--- config.mk ---
export PLATFORM = asap7
export DESIGN_NAME = vga_xga_timing
export DESIGN_NICKNAME = d
export VERILOG_FILES = /design/src/rtl/vga_timing_pkg.sv /design/src/rtl/vga_axis_counter.sv /design/src/rtl/vga_xga_timing.sv
export SDC_FILE = /design/constraint.sdc
export NUM_CORES = 1
export LEC_CHECK = 0
export BUFFER_PORTS_ARGS = -buffer_cell BUFx2_ASAP7_75t_R
export CAP_MARGIN = 10
export CORE_MARGIN = 1
export CORE_UTILIZATION = 49
export CORNER = BC
export CTS_CLUSTER_DIAMETER = 15
export DETAILED_ROUTE_END_ITERATION = 10
export PLACE_DENSITY = 0.78
export SETUP_SLACK_MARGIN = 50.0
export SYNTH_ARGS = -nofsm -noshare
export SYNTH_HDL_FRONTEND = slang
export SYNTH_SLANG_ARGS = --single-unit
export TNS_END_PERCENT = 1
--- constraint.sdc ---
# times in ps, capacitances in fF
create_clock -name clk75MHz -period 210 [get_ports clk75MHz]
set_input_delay 31.5 -clock clk75MHz [delete_from_list [all_inputs] [get_ports clk75MHz]]
set_output_delay 31.5 -clock clk75MHz [all_outputs]
set_load 0.5 [all_outputs]
--- src/rtl/vga_timing_pkg.sv ---
// XGA 1024x768@70Hz raster constants shared by the timing generator and its counters.
package vga_timing_pkg;

    localparam int H_ACTIVE = 1024;
    localparam int H_FP     = 24;
    localparam int H_SYNC   = 136;
    localparam int H_BP     = 144;
    localparam int H_TOTAL  = H_ACTIVE + H_FP + H_SYNC + H_BP;   // 1328

    localparam int V_ACTIVE = 768;
    localparam int V_FP     = 3;
    localparam int V_SYNC   = 6;
    localparam int V_BP     = 29;
    localparam int V_TOTAL  = V_ACTIVE + V_FP + V_SYNC + V_BP;   // 806

    localparam int H_W = 11;
    localparam int V_W = 10;

    // Compare constants sized to the counter widths.
    localparam logic [H_W-1:0] H_ACT_END = H_W'(H_ACTIVE);
    localparam logic [H_W-1:0] HS_START  = H_W'(H_ACTIVE + H_FP);            // 1048
    localparam logic [H_W-1:0] HS_END    = H_W'(H_ACTIVE + H_FP + H_SYNC);   // 1184
    localparam logic [V_W-1:0] V_ACT_END = V_W'(V_ACTIVE);
    localparam logic [V_W-1:0] VS_START  = V_W'(V_ACTIVE + V_FP);            // 771
    localparam logic [V_W-1:0] VS_END    = V_W'(V_ACTIVE + V_FP + V_SYNC);   // 777

    // One delay-line entry: raw sync levels plus the active-video flag.
    typedef struct packed {
        logic hs;
        logic vs;
        logic von;
    } tim_t;

    // Drive the active sync level inside [lo, hi), the idle level elsewhere.
    function automatic logic sync_level(input logic [H_W-1:0] v,
                                        input logic [H_W-1:0] lo,
                                        input logic [H_W-1:0] hi,
                                        input logic           pol);
        return ((v >= lo) && (v < hi)) ? pol : ~pol;
    endfunction

endpackage

--- src/rtl/vga_axis_counter.sv ---
// Single raster axis counter: counts 0..MAX-1 when enabled and flags the wrap.
// An out-of-range value (e.g. after an upset) is pulled back to 0 on the next clock.
module vga_axis_counter #(
    parameter int MAX   = 1328,
    parameter int WIDTH = 11
) (
    input  logic             clk,
    input  logic             rst_n,
    input  logic             en,
    output logic [WIDTH-1:0] cnt,
    output logic             wrap
);

    localparam logic [WIDTH-1:0] LAST  = WIDTH'(MAX - 1);
    localparam logic [WIDTH-1:0] LIMIT = WIDTH'(MAX);

    logic [WIDTH-1:0] r_cnt;
    logic [WIDTH-1:0] w_next;
    logic             w_at_last;

    assign w_at_last = (r_cnt == LAST);
    assign wrap      = en && w_at_last;
    assign cnt       = r_cnt;

    // Next count: hold by default, recover from illegal values, else step/wrap.
    always_comb begin
        w_next = r_cnt;
        if (r_cnt >= LIMIT) begin
            w_next = '0;
        end else if (en) begin
            w_next = w_at_last ? '0 : r_cnt + WIDTH'(1);
        end
    end

    // Counter register, cleared asynchronously.
    always_ff @(posedge clk or negedge rst_n) begin
        if (!rst_n) begin
            r_cnt <= '0;
        end else begin
            r_cnt <= w_next;
        end
    end

endmodule

--- src/rtl/vga_xga_timing.sv ---
// XGA raster timing: pixel coordinates for the object generators, and sync/blank
// delayed to line up with their registered RGB before driving the VGA pins.
module vga_xga_timing
    import vga_timing_pkg::*;
#(
    parameter logic SYNC_POL   = 1'b0,
    parameter int   PIPE_DEPTH = 1
) (
    input  logic             clk75MHz,
    input  logic             rst_n,
    output logic [H_W-1:0]   PixX,
    output logic [V_W-1:0]   PixY,
    output logic             FrameTick,
    output logic             LineTick,
    input  logic [11:0]      RgbIn,
    output logic             HSync,
    output logic             VSync,
    output logic [11:0]      VgaRgb
);

    localparam tim_t IDLE = {~SYNC_POL, ~SYNC_POL, 1'b0};

    logic w_x_wrap;
    logic w_y_wrap;
    tim_t w_raw;
    tim_t w_dly_out;
    tim_t r_dly [PIPE_DEPTH];

    vga_axis_counter #(.MAX(H_TOTAL), .WIDTH(H_W)) u_xcnt (
        .clk   (clk75MHz),
        .rst_n (rst_n),
        .en    (1'b1),
        .cnt   (PixX),
        .wrap  (w_x_wrap)
    );

    vga_axis_counter #(.MAX(V_TOTAL), .WIDTH(V_W)) u_ycnt (
        .clk   (clk75MHz),
        .rst_n (rst_n),
        .en    (w_x_wrap),
        .cnt   (PixY),
        .wrap  (w_y_wrap)
    );

    // The Y wrap only happens on the X wrap at the last row, i.e. end of frame.
    assign LineTick  = w_x_wrap;
    assign FrameTick = w_y_wrap;

    assign w_raw.hs  = sync_level(PixX, HS_START, HS_END, SYNC_POL);
    assign w_raw.vs  = sync_level({1'b0, PixY}, {1'b0, VS_START}, {1'b0, VS_END}, SYNC_POL);
    assign w_raw.von = (PixX < H_ACT_END) && (PixY < V_ACT_END);

    assign w_dly_out = r_dly[PIPE_DEPTH-1];

    // Delay line matching the object generators' RGB latency; clears to idle.
    always_ff @(posedge clk75MHz or negedge rst_n) begin
        if (!rst_n) begin
            for (int i = 0; i < PIPE_DEPTH; i++) begin
                r_dly[i] <= IDLE;
            end
        end else begin
            r_dly[0] <= w_raw;
            for (int i = 1; i < PIPE_DEPTH; i++) begin
                r_dly[i] <= r_dly[i-1];
            end
        end
    end

    // Registered pin stage: blank RGB outside the active area.
    always_ff @(posedge clk75MHz or negedge rst_n) begin
        if (!rst_n) begin
            HSync  <= ~SYNC_POL;
            VSync  <= ~SYNC_POL;
            VgaRgb <= '0;
        end else begin
            HSync  <= w_dly_out.hs;
            VSync  <= w_dly_out.vs;
            VgaRgb <= w_dly_out.von ? RgbIn : 12'h000;
        end
    end

endmodule

Word level (Yosys, flattened, before mapping):

Index checks and enable logic that the tools add are counted.

* ROM bits: 0
* register bits after elaboration: 38
* output and inout port bits: 37
* memories: 0
* RAM bits: 0
* logic and storage cells: 33
* bits in latches: 0

* shift operators: 0
* add/sub/neg operators: 2
* eq/ne operators: 2
* reduce and logical (&&, ||, !) cells: 5
* bitwise operators: 0
* $lt $le $gt $ge: 8
* muxes and demuxes: 8
* divide/modulo/power cells: 0
* multiply operators: 0

Operator list (number)
* 10-bit 2-to-1 mux: 3
* 11-bit >= comparator, second input constant: 2
* 11-bit < comparator, second input constant: 2
* 11-bit 2-to-1 mux: 2
* 10-bit >= comparator, second input constant: 2
* 10-bit < comparator, second input constant: 2
* 12-bit 2-to-1 mux: 1
* 11-bit by 1-bit adder with 11-bit output, second input constant: 1
* 11-bit equality test, second input constant: 1
* 10-bit by 1-bit adder with 10-bit output, second input constant: 1
* 10-bit equality test, second input constant: 1
* 1-bit logical AND: 4
* 1-bit 2-to-1 mux: 2
* 2-bit nonzero test: 1

Longest topological paths before layout:

Gate-level depths: netlist of run 1.

* depth in word-level cells: 4
* gate-level depth with buffers: 7

Cells and area by module:

From an unflattened synthesis of run 1, not the netlist that was laid out.

* cell total of the unflattened synthesis: 199
* area total of the unflattened synthesis: 28.752 um2

Modules (own cells, without submodules)
* vga_axis_counter (u_ycnt): area each 10.002 um2, seq. area each 3.791 um2, times used 1, cells an instance 71
* vga_xga_timing: area each 9.535 um2, seq. area each 6.444 um2, times used 1, cells an instance 61
* vga_axis_counter (u_xcnt): area each 9.215 um2, seq. area each 4.170 um2, times used 1, cells an instance 67

Worst setup path before layout of run 1:

No wires, ideal clock.

* path type: flip-flop to flip-flop
* start: reg u_xcnt.r_cnt[0], in the netlist u_xcnt.cnt[0]
* end: reg u_ycnt.r_cnt[0], in the netlist u_ycnt.cnt[0]
* data arrival time: 204.4 ps
* buffers on the path: 1
* period minus slack after synthesis: 219.0 ps
* setup slack: -9.0 ps
* cell stages (with the launch flop): 7
* setup time: 14.6 ps
* cell sequence: DFFASRHQNx1 -> OR4x1 -> BUFx6f -> OR5x1 -> OR4x2 -> XNOR2x2 -> AND2x2

* cells in the longest elaborated chain, start to end: 2

RTL lines
* start, declared: line vga_axis_counter.sv:17 `logic [WIDTH-1:0] r_cnt;`
* start signal, assigned: line vga_axis_counter.sv:40 `r_cnt <= w_next;`
* 11-bit equality test: line vga_axis_counter.sv:21 `assign w_at_last = (r_cnt == LAST);`
* 2-bit nonzero test (no line)
* end signal, assigned: line vga_axis_counter.sv:40
* end, declared: line vga_axis_counter.sv:17

Every way passes these cells.
A chain may end at the register's enable or synchronous reset.

Worst setup path after layout of run 1:

* start: reg u_xcnt.r_cnt[2], in the netlist u_xcnt.cnt[2]
* end: reg u_ycnt.r_cnt[9], in the netlist u_ycnt.cnt[9]

Same word-level chain as after synthesis.

==> impl_metrics.csv, run 1 <==
group,metric,value,unit
synth,synth_ff_type,"DFFASRHQNx1",
global_routing,gr-usage-all-layers,7.57,%
synth,synth.largest_area_cell,"DFFASRHQNx1",
synth,synthDistinctLibCells,30,
global_routing,grt_pass1_vias,1978,
die,num_rows,27,
global_routing,overflow,0,
synth,synth.most_common_cell,"INVx1",
final_layout,layout.nets,331,
placed_design,port_buffers,50,
power,vdd_drop_max,2.49,mV
timing,hold_ws,-1.40,ps
synth,async_reset_ff_share,100,%
synth,synth_simple_gate_area_share,25.9,%
synth,synth-compound-area-share,8.64,%
placed_design,dp_slack,6.88,ps
power,pwr-share-seq,52.3,%
global_routing,grt_start_max_net_pins,30,
route,viasPerCell,5.62,
critical_path,critPathLaunchType,"flip-flop",
synth,ys_seq_elements,38,
route,drtPass1Iterations,4,
synth,synth_comb_area_leader,"simple AND/OR/NAND/NOR gates",
final_layout,diodes,0,
route,vias,2090,
clocking,clk_latency,40,ps
outcome,status,"complete, but fails checks",
final_layout,final_cells,372,
critical_path,cp_slowest_cell,"DFFASRHQNx1",
timing,relSlewSlack,66.5,%
timing,rsz0062_at_grt,"true",
clocking,clock_sink_count,38,
clocking,htree_levels,2,
synth,syn_inst,192,
power,swShare,32.1,%
critical_path,reg2regPathDepth,6,
synth,ys_top_cells_by_area,"DFFASRHQNx1 52%, AND2x2 7.9%, INVx1 6.4%",
timing,min_period,217,ps
synth,netlist.area_leader.share,52.4,%
synth,syn_area,27.5,µm²
power,power_switching,117,µW
global_routing,grt_pass1_wl,870,µm
clocking,cts_tree,"built",
synth,synth_common_cells,"40 x INVx1, 38 x DFFASRHQNx1, 25 x AND2x2, 14 x AND3x1, 8 x AO21x1",
critical_path,critPathKind,"flip-flop to flip-flop",
timing,worst_slack,-7.06,ps
power,p_leak,23.6,nW
critical_path,path_max_fanout,8,
die,start_util,50.6,%
synth,synth_fa_ha_area_share,0,%
final_layout,area_growth,39.9,%
min_path,hold_class,"input pin to asynchronous set/reset pin",
power,power.total,366,µW
clocking,root_buffer,"BUFx2",
outcome,violations,"hold timing, setup timing",
final_layout,design_area,38.5,µm²
timing,finClkSkew,3.73,ps
critical_path,worstPathCellList,"OR4x1 > BUFx3 > OR5x1 > OR4x2 > AO221x2 > AO22x2",
final_layout,finish.utilization,70.8,%
final_layout,drive_gt1_share,50.6,%
placed_design,post-dp-hpwl,393,µm
timing,slew_viol_final,0,
die,coreArea,54.3,µm²
synth,synth-xor-area-share,4.08,%
die,num_io_pins,51,
route,drt_iter0_drc,43,
power,powerDensity,9520,nW/µm²
die,dieHeight,9.49,µm
power,power.internal,249,µW
timing,period_share,103,%
placed_design,place_area,35.2,µm²
critical_path,slowest_delay,46,ps
final_layout,n_fill_cell,293,
timing,finalSetupViolCount,5,
synth,syn_area_per_cell,0.143,µm²
die,die-area,90.1,µm²
critical_path,crit_path_end_kind,"flip-flop",
power,pwr-share-clk,38.4,%
route,drt-wirelength-per-cell,1.42,µm
run,cap_viol_max_count,0,
clocking,cts_made_buffers,5,
timing,fin_setup_tns,-24.4,ps
timing,worst_slew_pin_slew,107,ps
route,drcViolationCount,0,
timing,fmax,4610,MHz
synth,ys_seq_area_share,52.4,%
clocking,clockBufferDepth,2,
synth,yosysWarnings,1,
route,drtAntennaViolNets,0,
critical_path,crit_required,247,ps
timing,hold_viol_final,2,
placed_design,gp_congestion,0.526,
placed_design,dp.cells,342,
die,die_w,9.49,µm
critical_path,arrival,254,ps
route,drt_wl_total,528,µm
power,comb_power_share,9.4,%
clocking,clk_pin_slew,28,ps
## worst max-delay path: cells and delay by family (launching register included)
family                 cells  cell delay, ps
AO/OA/AOI/OAI              2              48
buffers and inverters      1              17
flip-flops                 1              46
AND/OR/NAND/NOR            3             101
## power groups by stage
stage          registers [mW]  clock network, mW  logic (mW)
2_1_floorplan           0.197                  0      0.0127
3_3_place_gp            0.197                  0      0.0289
3_5_place_dp            0.197                  0      0.0292
4_1_cts                 0.191              0.142      0.0301
5_1_grt                 0.192              0.150      0.0369
6_report                0.191              0.141      0.0343
## cells in the final DEF, fill, tap and decap left out, types with 3 or more instances in the layout
cell          n
TIEHIx1      38
XNOR2x2       6
BUFx2        54
AND2x2       23
OR4x1         7
AO21x1        8
INVx1        27
INVx3         4
OR5x1         4
INVx2        13
DFFASRHQNx1  38
BUFx3        36
BUFx6f        3
AND3x1       14
OA21x2        4
NOR2x1        4
OAI21x1       3
OR2x2         4
OR3x1         5
## area by class of cell
cell class | instances | area [µm²] | share of cell area, %
tie cells | 38 | 1.66 | 4.32
inverters | 42 | 2.08 | 5.42
flip-flops and latches | 38 | 14.4 | 37.4
well taps | 54 | 1.57 | 4.09
clock inverters | 3 | 0.248 | 0.644
repair buffers | 88 | 7.16 | 18.6
clock buffers | 5 | 0.365 | 0.947
multi-input cells | 104 | 11.0 | 28.5
## cells by family (layout without fill, tap and decap cells)
logic type | count (synthesis) | after routing
other | 1 | 38
and+or+nand+nor | 75 | 75
xor gates and xnor gates | 7 | 7
buffers and inverters | 49 | 138
DFF | 38 | 38
AOI/OAI and AO/OA | 22 | 22
## registers in the layout, indices dropped and copies added, names as in the netlist
register / count
r_dly: 3
u_xcnt.cnt: 11
VgaRgb: 12
HSync: 1
VSync: 1
u_ycnt.cnt: 10
## path summary, 6_finish.rpt
check,from,endpoint,slack (ps)
min in group clk75MHz,RgbIn[4],VgaRgb[4],13
worst min-delay path,rst_n,u_ycnt.cnt[2],-1
worst max-delay path,u_xcnt.cnt[2],u_ycnt.cnt[9],-7
max in group asynchronous,rst_n,VgaRgb[7],142
worst max register to register,u_xcnt.cnt[2],u_ycnt.cnt[9],-7
worst min register to register,r_dly[2],HSync,30
## layer usage
layer  track usage (%)  vias to the layer above  routed length (µm)
M7                   0                        -                   0
M6                   0                        0                   0
M5                2.45                        0                  18
M4                3.49                       27                  59
M3                14.8                      134                 262
M2                16.3                     1103                 187
M1                   -                      826                   -
## timing repair
| item | 4_1_cts | 5_1_grt |
|---|---|---|
| hold buffers | 2 | 10 |
| gates resized for setup | 22 | 14 |
| endpoints found under the hold margin | 2 | 10 |
| endpoints found under the setup margin | 33 | 37 |
| pin swaps | 26 | 23 |
| setup buffers | 8 | 2 |
Note: power is estimated with default switching activity, not from simulation.
==> run 2, diff against run 1 <==
--- a/config.mk
+++ b/config.mk
@@ -8,11 +8,11 @@
 export BUFFER_PORTS_ARGS = -buffer_cell BUFx2_ASAP7_75t_R
 export CAP_MARGIN = 10
 export CORE_MARGIN = 1
-export CORE_UTILIZATION = 49
+export CORE_UTILIZATION = 58
 export CORNER = BC
 export CTS_CLUSTER_DIAMETER = 15
 export DETAILED_ROUTE_END_ITERATION = 10
-export PLACE_DENSITY = 0.78
+export PLACE_DENSITY = 0.86
 export SETUP_SLACK_MARGIN = 50.0
 export SYNTH_ARGS = -nofsm -noshare
 export SYNTH_HDL_FRONTEND = slang
==> constraint.sdc (replaced) <==
# times in ps, capacitances in fF
create_clock -name clk75MHz -period 270 [get_ports clk75MHz]
set_input_delay 40.5 -clock clk75MHz [delete_from_list [all_inputs] [get_ports clk75MHz]]
set_output_delay 40.5 -clock clk75MHz [all_outputs]
set_load 0.5 [all_outputs]
==> run 2 against run 1 <==
  * The flow now finishes without violations
  * Design area down 5.3%
  * First-iteration DRC count rose by 16%
  * Die area down 12%
  * Register-to-register slack gained 57 ps
  * Setup slack improved by 56 ps
  * Worst hold slack gained 11 ps
  * Largest power group unchanged
  * Critical endpoint is now FrameTick
  * Via count grew 0.43%
  * Largest cell class unchanged
  * Clock skew rose by 0.49 ps
==> impl_metrics.csv, run 2 (synthesis results as in run 1) <==
group,metric,value,unit
outcome,status,"finished, final reports clean",
timing,finalSetupViolCount,0,
global_routing,grt_pass1_vias,1891,
critical_path,crit_required,230,ps
global_routing,overflow,0,
route,drtPass1Iterations,2,
die,start_util,59.4,%
global_routing,gr-usage-all-layers,8.68,%
timing,worst_slew_pin_slew,140,ps
final_layout,final_cell_mix,"54 x BUFx2, 39 x INVx1, 38 x DFFASRHQNx1, 38 x TIEHIx1",
timing,fmax,4520,MHz
clocking,clk_pin_slew,29,ps
route,drtAntennaViolNets,0,
critical_path,path_max_fanout,4,
die,die_w,8.89,µm
run,cap_viol_max_count,0,
final_layout,regMostFlops,"VgaRgb",
route,vias,2099,
global_routing,grt_pass1_wl,860,µm
die,num_rows,25,
route,viasPerCell,5.93,
timing,hold_viol_final,0,
final_layout,final_common_cell,"BUFx2",
route,drt-wirelength-per-cell,1.52,µm
final_layout,design_area,36.5,µm²
route,drcViolationCount,0,
global_routing,grt_start_max_net_pins,39,
timing,rsz0062_at_grt,"true",
final_layout,largest_reg_flops,12,
critical_path,critPathLaunchType,"flip-flop",
timing,relSlewSlack,56.2,%
die,num_io_pins,51,
clocking,clock_sink_count,38,
timing,period_share,81.9,%
timing,hold_ws,9.22,ps
clocking,holdBufCountCts,0,
min_path,hold_class,"input pin to flip-flop",
route,drt_wl_total,538,µm
die,die-area,79.0,µm²
clocking,clockBufferDepth,2,
placed_design,port_buffers,50,
final_layout,drive_gt1_share,43.8,%
clocking,root_buffer,"BUFx2",
final_layout,area_growth,32.5,%
timing,min_period,221,ps
final_layout,diodes,0,
power,p_leak,21.4,nW
critical_path,crit_path_end_kind,"output port",
placed_design,post-dp-hpwl,367,µm
placed_design,place_area,33.7,µm²
critical_path,critPathKind,"flip-flop to output port",
placed_design,gp_congestion,0.521,
clocking,htree_levels,2,
final_layout,layout.nets,317,
timing,slew_viol_final,0,
timing,fin_setup_tns,0,ps
power,powerDensity,7740,nW/µm²
die,coreArea,46.3,µm²
final_layout,n_fill_cell,225,
die,dieHeight,8.89,µm
timing,finClkSkew,4.22,ps
clocking,cts_tree,"built",
power,vdd_drop_max,2.42,mV
clocking,cts_made_buffers,5,
clocking,clk_latency,40,ps
critical_path,arrival,181,ps
route,drt_iter0_drc,50,
-- run 2: changes by cell type in the layout (fill, tap and decap cells not counted), moves of 2 or more --
cell | previous run | this run
BUFx6f | 3 | 0
AND2x2 | 23 | 25
AND2x4 | 2 | 0
INVx1 | 27 | 39
INVx2 | 13 | 3
INVx3 | 4 | 2
BUFx3 | 36 | 25
-- run 2: worst paths after layout --
kind,slack [ps],to,startpoint,depth (start not counted)
min in group asynchronous,11,u_ycnt.cnt[1],rst_n,1
worst max-delay path,49,FrameTick,u_ycnt.cnt[8],5
max in group asynchronous,189,r_dly[1],rst_n,1
worst max register to register,50,u_ycnt.cnt[9],u_xcnt.cnt[2],6
worst min-delay path,9,VgaRgb[6],RgbIn[6],2
worst min register to register,31,VSync,r_dly[1],1
-- run 2: through the flow --
step	worst slack [ps]	util [%]	std cells	power, mW
after floorplan	51.0	-	229	0.163
final	48.9	78.7	354	0.282
after global placement	52.7	72.9	323	0.176
after CTS	48.8	78.2	352	0.283
after detailed placement	50.9	72.9	323	0.176
after global routing	42.9	78.7	354	0.291
-- run 2: what timing repair did --
item | in CTS | in global routing
pin swaps | 3 | 5
endpoints found under the setup margin | 5 | 6
setup buffers | 21 | 2
hold endpoints to repair | 0 | 0
resized for setup | 0 | 3
-- run 2: routing by layer --
layer  wire length [µm]  track usage [%]
M6                    0                0
M7                    0                0
M5                   23             3.32
M4                   69             3.38
M2                  175             18.5
M3                  269             17.4
-- run 2: layout make-up --
cell class              count  area [µm²]  area share [%]
flip-flops and latches     38        14.4            39.5
tie cells                  38        1.66            4.56
clock inverters             3       0.248           0.680
repair buffers             74        5.76            15.8
inverters                  42        1.88            5.16
well taps                  50        1.46            4.00
clock buffers               5       0.365            1.00
multi-input cells         104        10.7            29.3
-- run 2: critical path, stage by stage, from the launching register on --
cell and delay (ps):
DFFASRHQNx1 47, OR2x2 24, OR4x1 31, INVx1 8, AND3x1 18, BUFx3 12
-- run 2: report_power, final --
| group | total (mW) | internal [mW] | switching (mW) |
|---|---|---|---|
| registers | 0.149 | 0.148 | 0.000981 |
| clock network | 0.111 | 0.0327 | 0.0780 |
| logic | 0.0223 | 0.00971 | 0.0126 |
| total | 0.282 | 0.190 | 0.0916 |
==> run 3, diff against run 2 <==
--- a/config.mk
+++ b/config.mk
@@ -5,14 +5,15 @@
 export SDC_FILE = /design/constraint.sdc
 export NUM_CORES = 1
 export LEC_CHECK = 0
+export ABC_AREA = 1
 export BUFFER_PORTS_ARGS = -buffer_cell BUFx2_ASAP7_75t_R
 export CAP_MARGIN = 10
 export CORE_MARGIN = 1
-export CORE_UTILIZATION = 58
+export CORE_UTILIZATION = 56
 export CORNER = BC
 export CTS_CLUSTER_DIAMETER = 15
 export DETAILED_ROUTE_END_ITERATION = 10
-export PLACE_DENSITY = 0.86
+export PLACE_DENSITY = 0.82
 export SETUP_SLACK_MARGIN = 50.0
 export SYNTH_ARGS = -nofsm -noshare
 export SYNTH_HDL_FRONTEND = slang
==> constraint.sdc (replaced) <==
# times in ps, capacitances in fF
create_clock -name clk75MHz -period 210 [get_ports clk75MHz]
set_input_delay 31.5 -clock clk75MHz [delete_from_list [all_inputs] [get_ports clk75MHz]]
set_output_delay 31.5 -clock clk75MHz [all_outputs]
set_load 0.5 [all_outputs]
==> run 3 against run 2 <==
  * Sequential cell count stayed put
  * Non-clock buffer count up 16
  * Critical path depth unchanged
  * Register-to-register slack worse by 30 ps
  * Sequential power rose by 28%
  * Count of clock-buffer cells in the layout did not move
  * Largest power group unchanged
  * Via count is 11% higher
==> impl_metrics.csv, run 3 <==
group,metric,value,unit
critical_path,critPathLaunchType,"flip-flop",
final_layout,diodes,0,
die,num_rows,27,
synth,synth.most_common_cell,"INVx1",
final_layout,largest_reg_flops,12,
timing,relSlewSlack,70.5,%
route,vias,2320,
synth,netlist.area_leader.share,45.0,%
die,num_io_pins,51,
route,drt_wl_total,605,µm
run,cap_viol_max_count,0,
global_routing,grt_pass1_vias,2244,
die,coreArea,54.7,µm²
route,drtAntennaViolNets,0,
synth,synthDistinctLibCells,27,
synth,ys_seq_elements,38,
critical_path,r2r_start,"u_xcnt.cnt[0]",
power,power_switching,122,µW
outcome,status,"finished, final reports clean",
synth,syn_area,32.0,µm²
timing,rsz0062_at_grt,"true",
global_routing,overflow,0,
clocking,clk_latency,40,ps
clocking,cts_made_buffers,5,
synth,ys_top_cells_by_area,"DFFASRHQNx1 45%, NOR2x1 11%, NAND2x1 10%",
critical_path,r2r_slack,20,ps
final_layout,regMostFlops,"VgaRgb",
placed_design,gp_congestion,0.519,
final_layout,finish.utilization,79.9,%
synth,syn_area_per_cell,0.132,µm²
timing,period_share,98.1,%
final_layout,area_growth,36.4,%
timing,fin_setup_tns,0,ps
die,die-area,91.5,µm²
synth,synth_ff_type,"DFFASRHQNx1",
route,drtPass1Iterations,3,
final_layout,final_cell_mix,"50 x BUFx2, 43 x BUFx3, 40 x NOR2x1",
timing,min_period,206,ps
critical_path,reg2reg_to,"u_xcnt.cnt[10]",
synth,ys_seq_area_share,45.0,%
critical_path,worstPathCellList,"NOR2x1 > NAND3x2 > NOR2x2 > AND4x1 > BUFx3",
route,viasPerCell,5.40,
placed_design,post-dp-hpwl,442,µm
placed_design,port_buffers,50,
critical_path,critPathKind,"flip-flop to output port",
placed_design,dp.cells,389,
global_routing,grt_pass1_wl,988,µm
timing,hold_ws,8.48,ps
critical_path,cp-startpoint,"u_xcnt.cnt[3]",
final_layout,final_cells,430,
clocking,root_buffer,"BUFx2",
power,powerDensity,8450,nW/µm²
clocking,cts_tree,"built",
timing,finalSetupViolCount,0,
critical_path,crit_required,179,ps
synth,async_reset_ff_share,100,%
power,p_leak,25.8,nW
critical_path,path_max_fanout,4,
power,swShare,33.2,%
global_routing,grt_start_max_net_pins,25,
synth,synth_common_cells,"52 x INVx1, 42 x NOR2x1, 38 x DFFASRHQNx1, 38 x NAND2x1, 10 x OAI21x1",
critical_path,arrival,174,ps
power,pwr-share-clk,38.6,%
synth,syn_inst,243,
timing,finClkSkew,4.27,ps
final_layout,final_common_cell,"BUFx2",
route,drt-wirelength-per-cell,1.41,µm
critical_path,endpoint,"FrameTick",
die,start_util,58.5,%
clocking,htree_levels,2,
die,dieHeight,9.56,µm
clocking,clock_sink_count,38,
synth,synth.largest_area_cell,"DFFASRHQNx1",
timing,slew_viol_final,0,
clocking,clk_pin_slew,29,ps
die,die_w,9.56,µm
power,comb_power_share,9.6,%
power,power.internal,247,µW
final_layout,layout.nets,389,
route,drt_iter0_drc,19,
route,drcViolationCount,0,
power,pwr-share-seq,51.8,%
clocking,clockBufferDepth,2,
min_path,hold_class,"input pin to asynchronous set/reset pin",
global_routing,gr-usage-all-layers,8.57,%
critical_path,reg2regPathDepth,7,
final_layout,drive_gt1_share,39.9,%
synth,yosysWarnings,1,
critical_path,crit_path_end_kind,"output port",
placed_design,dp_slack,16.9,ps
timing,fmax,4860,MHz
critical_path,cp_slowest_cell,"DFFASRHQNx1",
timing,worst_slew_pin_slew,94.3,ps
critical_path,slowest_delay,50,ps
power,vdd_drop_max,2.25,mV
timing,worst_slack,4.05,ps
timing,hold_viol_final,0,
run 3: cell types whose count changed after synthesis, sizes merged, moves of 5 or more:
cell   change
NAND2     +38
XNOR2      -6
INV       +19
BUF        -5
NOR2      +45
AOI21      +9
OAI21      +7
AND2      -19
OR4        -9
AND3      -10
OR3        -6
run 3: what timing repair did:
item | 4_1_cts | 5_1_grt
setup buffers | 16 | 4
hold buffers | 12 | 1
gates resized for setup | 2 | 44
cloned | 0 | 0
hold endpoints to repair | 12 | 3
setup endpoints to repair | 34 | 43
pin swaps | 4 | 12
run 3: layout make-up:
| cell class | instances | area [µm²] |
|---|---|---|
| well taps | 54 | 1.57 |
| clock buffers | 5 | 0.365 |
| repair buffers | 90 | 7.33 |
| flip-flops and latches | 38 | 14.4 |
| tie cells | 38 | 1.66 |
| clock inverters | 3 | 0.248 |
| fillers | 275 | 11.0 |
| multi-input cells | 141 | 14.9 |
| inverters | 61 | 3.25 |
run 3: worst min-delay path by stage:
stage,end,cells after the start,startpoint,slack (ps)
2_1_floorplan,HSync,0,rst_n,6
3_3_place_gp,HSync,1,r_dly[2],31
3_5_place_dp,VSync,1,r_dly[1],31
4_1_cts,u_ycnt.cnt[7],1,rst_n,0.08
5_1_grt,VgaRgb[10],4,RgbIn[10],8
6_report,u_ycnt.cnt[7],2,rst_n,8
run 3: through the flow:
step / power, mW / cell area [µm²]
after global routing: 0.381 / 43.7
after floorplan: 0.210 / 33.7
after CTS: 0.370 / 42.5
after global placement: 0.226 / 39.4
final: 0.369 / 43.7
after detailed placement: 0.227 / 39.4
run 3: worst max-delay path: cells and delay by family (launching register included):
kind / cells / cell delay (ps)
AND/OR/NAND/NOR: 4 / 71
flip-flops: 1 / 50
buffers and inverters: 1 / 12
run 3: routing by layer:
layer	up-vias	wire (µm)	GRT usage, %
M1	932	-	-
M7	-	0	0
M5	0	20	2.54
M2	1254	203	17.5
M6	0	0	0
M3	107	318	18.0
M4	27	63	3.54
run 3: logic make-up (layout without fill, tap and decap cells):
kind of cell	count (synthesis)	after routing	share of synthesized area [%]
AO/OA/AOI/OAI	27	27	9.29
XOR/XNOR	4	4	2.00
flip-flops	38	38	45.0
other	1	38	0.137
buffers and inverters	63	159	9.65
AND/OR/NAND/NOR	110	110	34.0
run 3: power groups by stage:
stage | combinational, mW | clock, mW | sequential (mW)
6_report | 0.0354 | 0.143 | 0.191
5_1_grt | 0.0378 | 0.151 | 0.192
4_1_cts | 0.0344 | 0.144 | 0.192
3_5_place_dp | 0.0294 | 0 | 0.198
3_3_place_gp | 0.0290 | 0 | 0.197
2_1_floorplan | 0.0123 | 0 | 0.197
